[src/rtl/vram_pkg.sv]
// Shared frame-buffer geometry, vertical active window and arbiter FSM state codes.
// Used by the video RAM, the VGA timing block and vram_write_arbiter.
package vram_pkg;

  localparam int H_RES      = 320;
  localparam int V_RES      = 240;
  localparam int COLOR_W    = 12;
  localparam int VACT_START = 35;
  localparam int VACT_END   = 515;

  localparam logic [0:0] ST_IDLE  = 1'b0;
  localparam logic [0:0] ST_CLEAR = 1'b1;

  function automatic logic in_frame(input logic [8:0] row, input logic [8:0] col);
    return (row < 9'(V_RES)) && (col < 9'(H_RES));
  endfunction

endpackage

[src/rtl/vram_rr_arbiter.sv]
// Two-way round-robin grant. A tie goes to the requester that did not win the last
// transfer; r_last_grant resets to 1 so requester 0 wins the first tie.
module vram_rr_arbiter (
  input  logic clk,
  input  logic rst,
  input  logic i_en,
  input  logic i_req0,
  input  logic i_req1,
  output logic o_gnt0,
  output logic o_gnt1
);

  logic r_last_grant;

  always_comb begin
    o_gnt0 = 1'b0;
    o_gnt1 = 1'b0;
    if (i_en) begin
      if (i_req0 && i_req1) begin
        o_gnt0 = r_last_grant;
        o_gnt1 = ~r_last_grant;
      end else begin
        o_gnt0 = i_req0;
        o_gnt1 = i_req1;
      end
    end
  end

  // A grant is only ever given to a valid requester, so every grant is a transfer.
  always_ff @(posedge clk or posedge rst) begin
    if (rst) begin
      r_last_grant <= 1'b1;
    end else if (o_gnt0) begin
      r_last_grant <= 1'b0;
    end else if (o_gnt1) begin
      r_last_grant <= 1'b1;
    end
  end

endmodule

[src/rtl/vram_write_arbiter.sv]
// Frame-buffer write sequencer: round-robin pixel requesters plus a full-frame clear sweep.
// Define VBLANK_ONLY_EN to restrict writes to the vertical blanking interval (VCV window).
//
// Handshake: a requester transfers in any cycle where valid && ready; ready is combinational,
// at most one ready is high per cycle, and both are low during CLEAR or on a clear_start cycle.
module vram_write_arbiter
  import vram_pkg::*;
(
  input  logic               clk,
  input  logic               rst,
  input  logic [15:0]        VCV,
  input  logic               r0_valid,
  output logic               r0_ready,
  input  logic [8:0]         r0_i,
  input  logic [8:0]         r0_j,
  input  logic [COLOR_W-1:0] r0_color,
  input  logic               r1_valid,
  output logic               r1_ready,
  input  logic [8:0]         r1_i,
  input  logic [8:0]         r1_j,
  input  logic [COLOR_W-1:0] r1_color,
  input  logic               clear_start,
  input  logic [COLOR_W-1:0] clear_color,
  output logic               clear_busy,
  output logic               clear_done,
  output logic [8:0]         i,
  output logic [8:0]         j,
  output logic [COLOR_W-1:0] wval,
  output logic               rw,
  output logic [7:0]         drop_cnt
);

  logic [0:0]         r_state;
  logic [8:0]         r_row;
  logic [8:0]         r_col;
  logic [COLOR_W-1:0] r_clear_color;
  logic               r_last;

  logic               w_vactive;
  logic               w_serve;
  logic               w_gnt0;
  logic               w_gnt1;
  logic               w_xfer;
  logic [8:0]         w_sel_i;
  logic [8:0]         w_sel_j;
  logic [COLOR_W-1:0] w_sel_c;
  logic               w_row_end;
  logic               w_last_pix;

`ifdef VBLANK_ONLY_EN
  assign w_vactive = (VCV >= 16'(VACT_START)) && (VCV < 16'(VACT_END));
`else
  // VCV is read here only so the port is not dangling; the result is always 0.
  assign w_vactive = 1'b0 & (|VCV);
`endif

  assign w_serve = (r_state == ST_IDLE) && !clear_start && !w_vactive;

  vram_rr_arbiter u_rr (
    .clk    (clk),
    .rst    (rst),
    .i_en   (w_serve),
    .i_req0 (r0_valid),
    .i_req1 (r1_valid),
    .o_gnt0 (w_gnt0),
    .o_gnt1 (w_gnt1)
  );

  assign r0_ready   = w_gnt0;
  assign r1_ready   = w_gnt1;
  assign w_xfer     = w_gnt0 | w_gnt1;
  assign w_sel_i    = w_gnt1 ? r1_i : r0_i;
  assign w_sel_j    = w_gnt1 ? r1_j : r0_j;
  assign w_sel_c    = w_gnt1 ? r1_color : r0_color;
  assign w_row_end  = (r_col == 9'(H_RES - 1));
  assign w_last_pix = w_row_end && (r_row == 9'(V_RES - 1));

  always_ff @(posedge clk or posedge rst) begin
    if (rst) begin
      r_state       <= ST_IDLE;
      r_row         <= '0;
      r_col         <= '0;
      r_clear_color <= '0;
      r_last        <= 1'b0;
      clear_busy    <= 1'b0;
      clear_done    <= 1'b0;
      i             <= '0;
      j             <= '0;
      wval          <= '0;
      rw            <= 1'b0;
      drop_cnt      <= '0;
    end else begin
      rw         <= 1'b0;
      clear_done <= 1'b0;
      case (r_state)
        ST_IDLE: begin
          if (clear_start) begin
            r_state       <= ST_CLEAR;
            clear_busy    <= 1'b1;
            r_clear_color <= clear_color;
            r_row         <= '0;
            r_col         <= '0;
            r_last        <= 1'b0;
          end else if (w_xfer) begin
            if (in_frame(w_sel_i, w_sel_j)) begin
              rw   <= 1'b1;
              i    <= w_sel_i;
              j    <= w_sel_j;
              wval <= w_sel_c;
            end else if (drop_cnt != 8'hFF) begin
              drop_cnt <= drop_cnt + 8'd1;
            end
          end
        end
        ST_CLEAR: begin
          // r_last marks the cycle in which the final pixel is on the bus; done follows it.
          if (r_last) begin
            r_state    <= ST_IDLE;
            clear_busy <= 1'b0;
            clear_done <= 1'b1;
            r_last     <= 1'b0;
          end else if (!w_vactive) begin
            rw   <= 1'b1;
            i    <= r_row;
            j    <= r_col;
            wval <= r_clear_color;
            if (w_last_pix) begin
              r_last <= 1'b1;
            end else if (w_row_end) begin
              r_col <= '0;
              r_row <= r_row + 9'd1;
            end else begin
              r_col <= r_col + 9'd1;
            end
          end
        end
        default: r_state <= ST_IDLE;
      endcase
    end
  end

endmodule
[config.mk]
export PLATFORM = ihp-sg13g2
export DESIGN_NAME = vram_write_arbiter
export DESIGN_NICKNAME = d
export VERILOG_FILES = /design/src/rtl/vram_pkg.sv /design/src/rtl/vram_rr_arbiter.sv /design/src/rtl/vram_write_arbiter.sv
export SDC_FILE = /design/constraint.sdc
export NUM_CORES = 1
export LEC_CHECK = 0
export BUFFER_PORTS_ARGS = -buffer_cell sg13g2_buf_2
export CAP_MARGIN = 20
export CORE_MARGIN = 20
export CORE_UTILIZATION = 40
export DETAILED_ROUTE_END_ITERATION = 7
export GPL_ROUTABILITY_DRIVEN = 0
export PLACE_DENSITY_LB_ADDON = 0.25
export SLEW_MARGIN = 10
export SYNTH_ARGS = -nofsm -noshare
export SYNTH_HDL_FRONTEND = slang
export SYNTH_HIERARCHICAL = 1
export SYNTH_SLANG_ARGS = --single-unit
[constraint.sdc]
create_clock -name clk -period 2.32 [get_ports clk]
set_input_delay 0.232 -clock clk [delete_from_list [all_inputs] [get_ports clk]]
set_output_delay 0.232 -clock clk [all_outputs]
set_load 0.01 [all_outputs]
## Yosys cells after proc, flatten, opt, wreduce, memory -nomap -nowiden

Cells that the tools add are included.

- $add $sub $neg: 3
- Order comparisons: 2
- Eq/ne operators: 11
- Mux-type cells: 49
- Bitwise logic cells: 5
- Reduce and logical (&&, ||, !) cells: 12

Operators with widths:

| cell | number |
|---|---|
| two-way mux 9 bit | 17 |
| one-hot mux 9 bit (2 select lines) | 4 |
| two-way mux 12 bit | 5 |
| one-hot mux 12 bit (2 select lines) | 1 |
| adder 9 x 1 -> 9 bit, second input constant | 2 |
| two-way mux 1 bit | 18 |
| inequality test 2 bit, second input constant | 5 |
| equality test 9 x 8 -> 1 bit, second input constant | 1 |
| equality test 9 bit, second input constant | 1 |
| < comparator 9 x 8 -> 1 bit, second input constant | 1 |
| < comparator 9 bit, second input constant | 1 |
| adder 8 x 1 -> 8 bit, second input constant | 1 |
| inequality test 8 bit, second input constant | 1 |
| one-hot mux 1 bit (2 select lines) | 4 |
| AND reduction 4 bit | 2 |
| inequality test 2 x 1 -> 1 bit, second input constant | 3 |
| AND reduction 5 bit | 1 |
| logical AND 1 bit | 4 |
| inverter 1 bit | 4 |
| AND reduction 2 bit | 2 |
| AND reduction 3 bit | 1 |
| nonzero test 2 bit | 1 |
| logical NOT 1 bit | 1 |
| OR 1 bit | 1 |

- Flip-flop bits (word level): 74
- Input bits: 93

## Logic depth before layout (Yosys ltp)

Gate-level depths: netlist (run 1).

- Depth after elaboration: 10
- Depth in mapped cells: 13
- Mapped depth without buffers: 8

## Hierarchy

Netlist (run 1), hierarchy kept.

By module, submodules not included:

| module | times used | cells each | area an instance (sq um) | seq. area each (sq um) |
|---|---|---|---|---|
| vram_write_arbiter | 1 | 438 | 7212.2 | 3576.2 |
| vram_rr_arbiter | 1 | 9 | 116.1 | 49.0 |

## Worst setup path before layout (run 1)

No wires, ideal clock.

- Kind: reg-to-reg
- Start point: reg r_state
- End point: reg j[0]
- Library setup time: 0.138 ns
- Arrival time: 1.449 ns
- Slack: 0.733 ns
- Cell stages (with the launch flop): 13
- Path buffers: 4
- Clock period less this slack: 1.587 ns
- Path through: dfrbpq_1 > buf_8 > nor2_2 > and2_1 > and2_1 > buf_2 > nor2b_1 > a22oi_1 > nor4_2 > buf_4 > nor2_2 > buf_8 > a221oi_1

- Cells in the longest elaborated chain, start to end: 8
- Elaborated cells on any way between the ends: 19
- Classes of those cells: order compare (2); eq/ne (4); mux (8); bitwise (2); reduce/logical (3)

RTL lines:

| what | line | source |
|---|---|---|
| from (decl) | vram_write_arbiter.sv:33 | `logic [0:0] r_state;` |
| from (signal assigned) | vram_write_arbiter.sv:80 | `r_state <= ST_IDLE;` |
| from (signal assigned) | vram_write_arbiter.sv:98 | `r_state <= ST_CLEAR;` |
| from (signal assigned) | vram_write_arbiter.sv:118 | `r_state <= ST_IDLE;` |
| inverter 1 bit (no source line) (*) | - |  |
| logical AND 1 bit (*) | vram_write_arbiter.sv:57 | `assign w_serve = (r_state == ST_IDLE) && !clear_start && !w_vactive;` |
| net w_serve | vram_write_arbiter.sv:40 | `logic w_serve;` |
| two-way mux 1 bit (*) | vram_rr_arbiter.sv:18 | `if (i_en) begin` |
| net r1_ready | vram_write_arbiter.sv:18 | `output logic r1_ready,` |
| two-way mux 9 bit, on equally long branches | vram_write_arbiter.sv:72, vram_write_arbiter.sv:73 |  |
| < comparator 9 x 8 -> 1 bit, or another cell as far along | vram_pkg.sv:15 | `return (row < 9'(V_RES)) && (col < 9'(H_RES));` |
| logical AND 1 bit / two-way mux 9 bit (equally long branches) | vram_pkg.sv:15, vram_write_arbiter.sv:104 |  |
| inequality test 2 x 1 -> 1 bit (no source line) / two-way mux 9 bit (equally long branches) | - |  |
| AND reduction 4 bit (no source line) / one-hot mux 9 bit (2 select lines) (equally long branches) | - |  |
| to (signal assigned) | vram_write_arbiter.sv:108 | `j <= w_sel_j;` |
| to (signal assigned) | vram_write_arbiter.sv:125 | `j <= r_col;` |
| to (decl) | vram_write_arbiter.sv:27 | `output logic [8:0] j,` |

The timed path passes the listed nets; every way through them passes the cells marked *. The select of a mux whose other input is x is not followed.
A chain may end at the register's enable or synchronous reset.

## Final worst setup path (run 1)

- Start point: reg r_state
- End point: reg i[0]

- Cells in the longest elaborated chain, start to end: 8
- Elaborated cells on any way between the ends: 19
- Classes of those cells: order compare (2); eq/ne (4); mux (8); bitwise (2); reduce/logical (3)

RTL lines:

| what | line | source |
|---|---|---|
| inverter 1 bit (no source line) (*) | - |  |
| logical AND 1 bit (*) | vram_write_arbiter.sv:57 |  |
| net w_serve | vram_write_arbiter.sv:40 |  |
| two-way mux 1 bit | vram_rr_arbiter.sv:18 |  |
| two-way mux 9 bit, on equally long branches | vram_write_arbiter.sv:72, vram_write_arbiter.sv:73 |  |
| < comparator 9 x 8 -> 1 bit, or another cell as far along | vram_pkg.sv:15 |  |
| logical AND 1 bit / two-way mux 9 bit (equally long branches) | vram_pkg.sv:15, vram_write_arbiter.sv:104 |  |
| inequality test 2 x 1 -> 1 bit (no source line) / two-way mux 9 bit (equally long branches) | - |  |
| AND reduction 4 bit (no source line) / one-hot mux 9 bit (2 select lines) (equally long branches) | - |  |
| to (signal assigned) | vram_write_arbiter.sv:107 | `i <= w_sel_i;` |
| to (signal assigned) | vram_write_arbiter.sv:124 | `i <= r_row;` |
| to (decl) | vram_write_arbiter.sv:26 | `output logic [8:0] i,` |

Marked as above.

==> results.txt, run 1 <==
Site row count - 35
Top post-synthesis cells by area - dfrbpq_1 49%, o21ai_1 6.2%, nor3_1 4.6%, nand2b_1 4.5%, mux2_1 4.0%
Post-DP HPWL - 13,160 µm
Hold-fix buffers, CTS - 0
Overall routing resource usage - 0.07306
Hold Slack - 0.09169 ns
Clk sinks - 74
Top-area cell type share of the netlist area - 0.4947
Root Buffer - buf_4
Most used DFF post-synth - dfrbpq_1
Routed WL - 16,460 µm
Worst-Skew Late Latency - 0.33 ns
Placed cells - 584
Seq/Total Area, Yosys - 0.4947
Routed len/inst - 27.12 µm
Synth Register Bits - 74
Pwr Density - 374.2 nW/µm²
Initial antenna violation count - 0
Setup Fix Bufs, Post-CTS - 0
Syn. warnings - 4
Hold Path Class - in -> reg
Clock buffer count from CTS - 17
Final min period - 2.107 ns
Vias - 3,645
Synth area leader - dfrbpq_1
Die width - 175.4 µm
Number of global-route vias before repair - 3,805
Clk buf depth - 2
WL Metal2 - 8983 µm
Router iterations before antenna repair - 4
CP Class - reg -> reg
Synth Cell Area - 7328 µm²
Die height - 175.4 µm
Worst Skew - 0.005394 ns
CP required - 2.49 ns
Clock transition at the registers of the reported paths - 0.03 ns
Final Cycle Share - 0.9082
# Max-Cap Violations - 0
Metal4 Wirelength - 182 µm
Crit Path Max Fanout - 8
Die area - 30,750 µm²
Count leader, synth - dfrbpq_1
Initial DRC Count - 154
Largest net degree at the start of global routing - 17
Layout cell share with drive strength beyond 1 - 0.2405
Worst-Margin Slew - 0.4333 ns
H-tree depth - 4
Status - complete, but fails checks
Critical path startpoint category - register
Avg Inst Size Synth - 16.39 µm²
RSZ-0062 raised after global routing - no
VDD IR max - 9128 µV
# setup viols final - 0
GRT overflow - 0
Unique cell type count in the Yosys netlist - 30
Setup TNS Final - 0 ns
Io pins - 136
Failing checks - fanout limit
Layout Nets - 696
CP endpoint kind - register
Max-fanout violation count - 1
Slew headroom - 0.8272
Initial Util - 0.4107
Power consumption - 3304 µW
Final-report max-slew violation count - 0
Highest clock rate - 474.6 MHz
CTS resizes - 0
Vias/cell - 6.005
Core footprint - 17,840 µm²
# diodes - 0
Post-route ant nets - 0
Arrival @ worst endpoint - 2.28 ns
Synth Net Count - 540
Syn Inst Count - 447
Metal3 Wirelength - 7294 µm
CTS tree - done
# DRC - 0
Area Growth Syn to Fin - 20.48%
First-pass GRT wire length - 25,640 µm
Static leakage - 0.6025 µW
Tap cells - 0
Port Buffers - 119
Final Hold Fails - 0
Leading cell types by count after synthesis - 74 x dfrbpq_1, 50 x o21ai_1, 37 x nor3_1
Non-Filler Instances - 607
==> path summary, 6_finish.rpt <==
check                      slack (ns)      startpoint           endpoint  cells after the start
min reg2reg                      0.30            j[2]               j[2]                      2
max reg2reg                      0.21         r_state               i[0]                     11
max                              0.21         r_state               i[0]                     11
max in group asynchronous        1.55             rst           r_col[8]                      4
min in group asynchronous        0.11             rst  u_rr/r_last_grant                      2
min                              0.09  clear_color[1]   r_clear_color[1]                      2
==> power by group <==
part	internal, µW	total (µW)	switching, µW
combinational	191	360	169
sequential	1970	2070	106
clock	527	872	344
==> per-layer routing <==
layer,share of wire,GRT usage,up-vias
Metal2,0.55,0.1875,1665
Metal5,0,0,-
Metal1,-,-,1938
Metal3,0.44,0.1134,42
Metal4,0.011,0,0
==> cell usage in the layout, fill, tap and decap left out, drive strengths merged, types with 4 or more instances in the layout <==
cell type / count
nand2: 12
dfrbpq: 74
nand3: 13
nor2: 39
and4: 5
a221oi: 16
a21oi: 15
buf: 186
o21ai: 50
xor2: 5
nor4: 17
nand2b: 36
a21o: 9
and2: 21
nor2b: 4
inv: 36
nand4: 6
mux2: 16
nor3: 38
==> stage by stage <==
step | setup WS [ns] | area, µm² | utilization
2_1_floorplan | 0.6090 | 7328 | -
3_3_place_gp | 0.2851 | 8404 | 0.4710
3_5_place_dp | 0.2328 | 8404 | 0.4710
4_1_cts | 0.2054 | 8829 | 0.4948
5_1_grt | 0.06137 | 8829 | 0.4948
6_report | 0.2129 | 8829 | 0.4948
==> worst max-delay path, cell delays in order (launching register included) <==
cell and delay, ns:
dfrbpq_1 0.28, nor2_2 0.08, and2_1 0.09, and2_1 0.16, buf_1 0.17, and2_1 0.12
and4_1 0.12, nor4_2 0.33, buf_1 0.23, buf_1 0.16, nor3_1 0.07, nor4_1 0.16
==> kinds of logic (layout without fill, tap and decap cells) <==
family | Yosys count | count (layout) | synth area share
AO/OA/AOI/OAI | 91 | 91 | 0.1292
multiplexers | 16 | 16 | 0.03961
buffers and inverters | 62 | 222 | 0.07527
XOR/XNOR | 5 | 5 | 0.009903
AND/OR/NAND/NOR | 199 | 199 | 0.2513
flip-flops | 74 | 74 | 0.4947
==> final cells by class <==
class,instances,area (µm²)
fill,1087,9016
multi-input combinational,311,3152
timing repair buffer,169,1464
clock inverter,6,32.66
clock buffer,17,391.9
inverter,30,163.3
sequential,74,3625
==> state kept, by name, summed over array words and instances (netlist names) <==
register	count
r_clear_color	12
u_rr/r_last_grant	1
r_last	1
i	9
r_state	1
r_col	9
j	9
clear_busy	1
clear_done	1
rw	1
r_row	9
drop_cnt	8
wval	12
(Power assumes the default switching activity.)
==> run 2, diff against run 1 <==
--- a/config.mk
+++ b/config.mk
@@ -7,6 +7,9 @@
 export LEC_CHECK = 0
 export BUFFER_PORTS_ARGS = -buffer_cell sg13g2_buf_2
 export CAP_MARGIN = 20
+export CELL_PAD_IN_SITES_DETAIL_PLACEMENT = 0
+export CELL_PAD_IN_SITES_GLOBAL_PLACEMENT = 1
+export CORE_ASPECT_RATIO = 1.4
 export CORE_MARGIN = 20
 export CORE_UTILIZATION = 40
 export DETAILED_ROUTE_END_ITERATION = 7
==> run 2 against run 1 <==
The flow still finishes with violations (fanout limit). Fmax rose by 2.7%. Clock skew barely moved. Final cell count did not move. Largest cell class unchanged. Cell area rose by 3.8%. Largest power group unchanged. Total power rose by 18%.
==> results.txt, run 2 (synthesis gave the netlist of run 1 again) <==
Pwr Density - 425.8 nW/µm² (+14%)
CP required - 2.47 ns (-0.02 ns)
CP peak stage delay - 0.34 ns (about the same)
# setup viols final - 0 (unchanged)
Post-route ant nets - 0 (unchanged)
Hold-fix buffers, CTS - 0 (unchanged)
Clk sinks - 74 (unchanged)
Clk buf depth - 2 (unchanged)
Power consumption - 3903 µW (+18%)
Crit Path Max Fanout - 8 (unchanged)
Final min period - 2.051 ns (-0.05582 ns)
RSZ-0062 raised after global routing - no
Post-DP HPWL - 13,900 µm (+5.6%)
Setup Fix Bufs, Post-CTS - 0 (unchanged)
Slew headroom - 0.8130 (-0.01424)
Worst-Skew Late Latency - 0.30 ns (-0.03 ns)
# DRC - 0 (unchanged)
Failing checks - fanout limit
Hold Path Class - in -> reg
Number of global-route vias before repair - 3,800 (-0.13%)
Non-Filler Instances - 607 (unchanged)
Util after Layout - 0.5199 (+0.02515)
Commonest cells after routing, fill and taps aside - 120 x buf_2, 74 x dfrbpq_1, 50 x o21ai_1
Largest net degree at the start of global routing - 17 (unchanged)
Layout Nets - 696 (unchanged)
CTS resizes - 0 (unchanged)
H-tree depth - 4 (unchanged)
Io pins - 136 (unchanged)
Slowest CP cell - nor4_2
CP endpoint kind - register
Routed len/inst - 28.39 µm (+4.7%)
Routed WL - 17,230 µm (+4.7%)
Die width - 154.4 µm (-12%)
Overall routing resource usage - 0.07781 (+0.004749)
Static leakage - 0.5819 µW (-3.4%)
Worst Path Buf+Inv - 3 (unchanged)
First-pass GRT wire length - 26,460 µm (+3.2%)
Initial antenna violation count - 0 (unchanged)
Worst path cell trace - nor2_2, and2_1, and2_1, buf_1, nor2b_1, and4_1, nor4_2, buf_1, buf_1, nor3_1, nor4_1
Root Buffer - buf_8
Final Hold Fails - 0 (unchanged)
# Max-Cap Violations - 0 (unchanged)
Highest clock rate - 487.5 MHz (+2.7%)
Arrival @ worst endpoint - 2.20 ns (-0.08 ns)
Layout cell share with drive strength beyond 1 - 0.2356 (-0.004942)
Core footprint - 17,630 µm² (-1.2%)
Die area - 30,900 µm² (+0.50%)
Critical path startpoint category - register
Clock transition at the registers of the reported paths - 0.03 ns (about the same)
Worst path top cell family by delay - simple AND/OR/NAND/NOR gates
Clock buffer count from CTS - 17 (unchanged)
Final-report max-slew violation count - 0 (unchanged)
Area Growth Syn to Fin - 25.08%
Placed cells - 584 (unchanged)
VDD IR max - 5220 µV (-43%)
Worst-Margin Slew - 0.4690 ns (+0.03570 ns)
CP Class - reg -> reg
Most common cell after layout, fill and taps aside - buf_2
Initial Util - 0.4157 (+0.004987)
Setup TNS Final - 0 ns (unchanged)
Vias - 3,717 (+2.0%)
Top Registers - r_clear_color x12, wval x12
Tap cells - 0 (unchanged)
GRT overflow - 0 (unchanged)
CTS tree - done
Router iterations before antenna repair - 4 (unchanged)
Vias/cell - 6.124 (+2.0%)
CP dominant cell by count - buf_1
Status - complete, but fails checks
Die height - 200.2 µm (+14%)
Final Cycle Share - 0.8842 (-0.02406)
Initial DRC Count - 215 (+40%)
Worst Skew - 0.005046 ns (-0.0003474 ns)
Port Buffers - 119 (unchanged)
Site row count - 41 (+17%)
# diodes - 0 (unchanged)
Max-fanout violation count - 1 (unchanged)
## run 2: path summary, 6_finish.rpt
path | endpoint | depth (start not counted) | from | slack [ns]
max | wval[0] | 11 | r_state | 0.27
min | r_clear_color[11] | 2 | clear_color[11] | 0.13
max reg2reg | wval[0] | 11 | r_state | 0.27
min reg2reg | clear_busy | 2 | clear_busy | 0.29
max in group asynchronous | i[8] | 4 | rst | 1.52
min in group asynchronous | u_rr/r_last_grant | 2 | rst | 0.14
## run 2: report_power, final
part | internal (µW) | switching, µW
registers | 1970 | 112
clock network | 1040 | 426
logic | 191 | 167
## run 2: layout make-up
| class | instances | area (µm²) |
|---|---|---|
| Inverter | 30 | 163.3 |
| Clock inverter | 6 | 32.66 |
| Clock buffer | 17 | 749.3 |
| Multi-Input combinational cell | 311 | 3152 |
| Timing Repair Buffer | 169 | 1444 |
| Fill cell | 1034 | 8464 |
| Sequential cell | 74 | 3625 |
## run 2: layer usage
metal / GRT usage / vias to the layer above / routed length [µm]
Metal1: - / 1942 / -
Metal2: 0.2081 / 1692 / 9403
Metal3: 0.1149 / 81 / 7391
Metal4: 0 / 2 / 431
Metal5: 0 / - / 7
## run 2: per-stage QoR
step | worst slack [ns] | hold WS (ns) | cell area (µm²)
2_1_floorplan | 0.6090 | 0.2699 | 7328
3_3_place_gp | 0.2679 | 0.2814 | 8384
3_5_place_dp | 0.1850 | 0.2844 | 8384
4_1_cts | 0.2541 | 0.1137 | 9166
5_1_grt | 0.04838 | 0.1085 | 9166
6_report | 0.2688 | 0.1290 | 9166
==> run 3, diff against run 2 <==
--- a/config.mk
+++ b/config.mk
@@ -5,7 +5,6 @@
 export SDC_FILE = /design/constraint.sdc
 export NUM_CORES = 1
 export LEC_CHECK = 0
-export BUFFER_PORTS_ARGS = -buffer_cell sg13g2_buf_2
 export CAP_MARGIN = 20
 export CELL_PAD_IN_SITES_DETAIL_PLACEMENT = 0
 export CELL_PAD_IN_SITES_GLOBAL_PLACEMENT = 1
@@ -13,6 +12,7 @@
 export CORE_MARGIN = 20
 export CORE_UTILIZATION = 40
 export DETAILED_ROUTE_END_ITERATION = 7
+export DONT_BUFFER_PORTS = 1
 export GPL_ROUTABILITY_DRIVEN = 0
 export PLACE_DENSITY_LB_ADDON = 0.25
 export SLEW_MARGIN = 10
==> run 3 against run 2 <==
Sequential power up 2%. Global-route usage down 0.40 points. Register-to-register slack better by 0.05 ns. Clock power about the same. Critical endpoint is now wval[3]. First-iteration DRC count down 9.8%. Critical path depth up 1. The run still ends with fanout limit unresolved. Die area unchanged. Clock skew down 0.0012 ns. Largest power group unchanged. Count of clock-buffer cells in the layout unchanged. Worst hold slack worse by 0.062 ns. Largest cell class unchanged. Flip-flop and latch count unchanged. Fmax up 2.7%.
==> results.txt, run 3 (synthesis gave the netlist of run 1 again) <==
Slew headroom - 0.8092 (-0.003758)
Static leakage - 0.6349 µW (+9.1%)
Final min period - 1.998 ns (-0.05325 ns)
Status - complete, but fails checks
CTS resizes - 0 (unchanged)
Router iterations before antenna repair - 4 (unchanged)
Clk sinks - 74 (unchanged)
Port Buffers - 0 (-100%)
Initial Util - 0.4157 (unchanged)
Failing checks - fanout limit
Setup Fix Bufs, Post-CTS - 0 (unchanged)
Most common cell after layout, fill and taps aside - dfrbpq_1
Final Cycle Share - 0.8612 (-0.02295)
First-pass GRT wire length - 24,600 µm (-7.0%)
Crit Path Max Fanout - 8 (unchanged)
Io pins - 136 (unchanged)
H-tree depth - 4 (unchanged)
Area Growth Syn to Fin - 10.42%
Hold-fix buffers, CTS - 0 (unchanged)
Clock transition at the registers of the reported paths - 0.03 ns (about the same)
Fin area - 8092 µm² (-12%)
Post-DP HPWL - 12,950 µm (-6.8%)
Arrival @ worst endpoint - 2.14 ns (-0.06 ns)
Layout Nets - 575 (-17%)
Die width - 154.4 µm (unchanged)
GRT overflow - 0 (unchanged)
Largest net degree at the start of global routing - 17 (unchanged)
CP Class - reg -> reg
Overall routing resource usage - 0.07379 (-0.004018)
Routed len/inst - 33.44 µm (+18%)
Layout cell share with drive strength beyond 1 - 0.05556 (-0.1800)
Commonest cells after routing, fill and taps aside - 74 x dfrbpq_1, 50 x o21ai_1, 44 x buf_1
Area of placed instances - 7310 µm² (-13%)
Max-fanout violation count - 1 (unchanged)
CTS tree - done
Hold Path Class - in -> async
Highest clock rate - 500.5 MHz (+2.7%)
Vias/cell - 6.654 (+8.7%)
Root Buffer - buf_8
Pwr Density - 468.9 nW/µm² (+10%)
Clk buf depth - 2 (unchanged)
Reg2reg setup slack - 0.32 ns (+0.05 ns)
Setup TNS Final - 0 ns (unchanged)
Initial DRC Count - 194 (-9.8%)
Top Registers - r_clear_color x12, wval x12
CP endpoint kind - register
Final Hold Fails - 0 (unchanged)
Die area - 30,900 µm² (unchanged)
Final worst setup slack - 0.3220 ns (+0.05325 ns)
Tap cells - 0 (unchanged)
Worst-Margin Slew - 0.4784 ns (+0.009422 ns)
# setup viols final - 0 (unchanged)
Final-report max-slew violation count - 0 (unchanged)
DP Worst Slack - 0.3412 ns (+0.1562 ns)
Critical path startpoint category - register
# DRC - 0 (unchanged)
# Max-Cap Violations - 0 (unchanged)
Initial antenna violation count - 0 (unchanged)
Site row count - 41 (unchanged)
CP required - 2.46 ns (about the same)
Post-route ant nets - 0 (unchanged)
Number of global-route vias before repair - 3,358 (-12%)
Core footprint - 17,630 µm² (unchanged)
Vias - 3,234 (-13%)
Routed WL - 16,250 µm (-5.7%)
Worst-Skew Late Latency - 0.29 ns (about the same)
Util after Layout - 0.4590 (-0.06093)
VDD IR max - 10,900 µV (+110%)
RSZ-0062 raised after global routing - no
Clock buffer count from CTS - 17 (unchanged)
Die height - 200.2 µm (unchanged)
# diodes - 0 (unchanged)
Worst Skew - 0.003861 ns (-0.001185 ns)
-- run 3: final cells by class --
class,count,area (µm²)
fillers,1067,9538
flip-flops and latches,74,3625
multi-input cells,311,3152
clock buffers,17,749.3
repair buffers,48,370.1
inverters,30,163.3
clock inverters,6,32.66
-- run 3: worst paths after layout --
path                                  start                 to  depth (start not counted)
setup / recovery                    r_state            wval[3]                         12
hold / removal                          rst  u_rr/r_last_grant                          1
setup reg to reg                    r_state            wval[3]                         12
hold reg to reg            r_clear_color[4]            wval[4]                          2
max in group asynchronous               rst           r_row[0]                          4
min in group clk             clear_color[1]   r_clear_color[1]                          1
-- run 3: routing by layer --
metal / global-route usage / wire (µm) / vias to the layer above / share of wire
Metal5: 0 / 0 / - / 0
Metal1: - / - / 1696 / -
Metal2: 0.1946 / 8993 / 1503 / 0.55
Metal4: 0 / 144 / 0 / 0.0089
Metal3: 0.1111 / 7115 / 35 / 0.44
-- run 3: stage by stage --
| stage | power (µW) | instances | hold WS [ns] |
|---|---|---|---|
| global route | 3926 | 486 | 0.03849 |
| floorplan | 2282 | 447 | 0.2699 |
| detailed placement | 2344 | 463 | 0.3041 |
| finish | 3795 | 486 | 0.06659 |
| CTS | 3828 | 486 | 0.04758 |
| global placement | 2335 | 463 | 0.2828 |
-- run 3: where the power goes --
| group | switching (µW) | total, µW | internal, µW |
|---|---|---|---|
| combinational | 99.0 | 209 | 110 |
| sequential | 147 | 2120 | 1970 |
| clock | 430 | 1470 | 1040 |
-- run 3: worst max-delay path: stages (launching register included) --
cell      delay, ns
dfrbpq_1       0.22
nor2_2         0.13
and2_1         0.12
and2_1         0.13
buf_1          0.17
nor2b_1        0.08
and4_1         0.13
nor4_2         0.23
buf_8          0.16
buf_2          0.12
buf_1          0.14
nor3_1         0.06
nor4_1         0.17
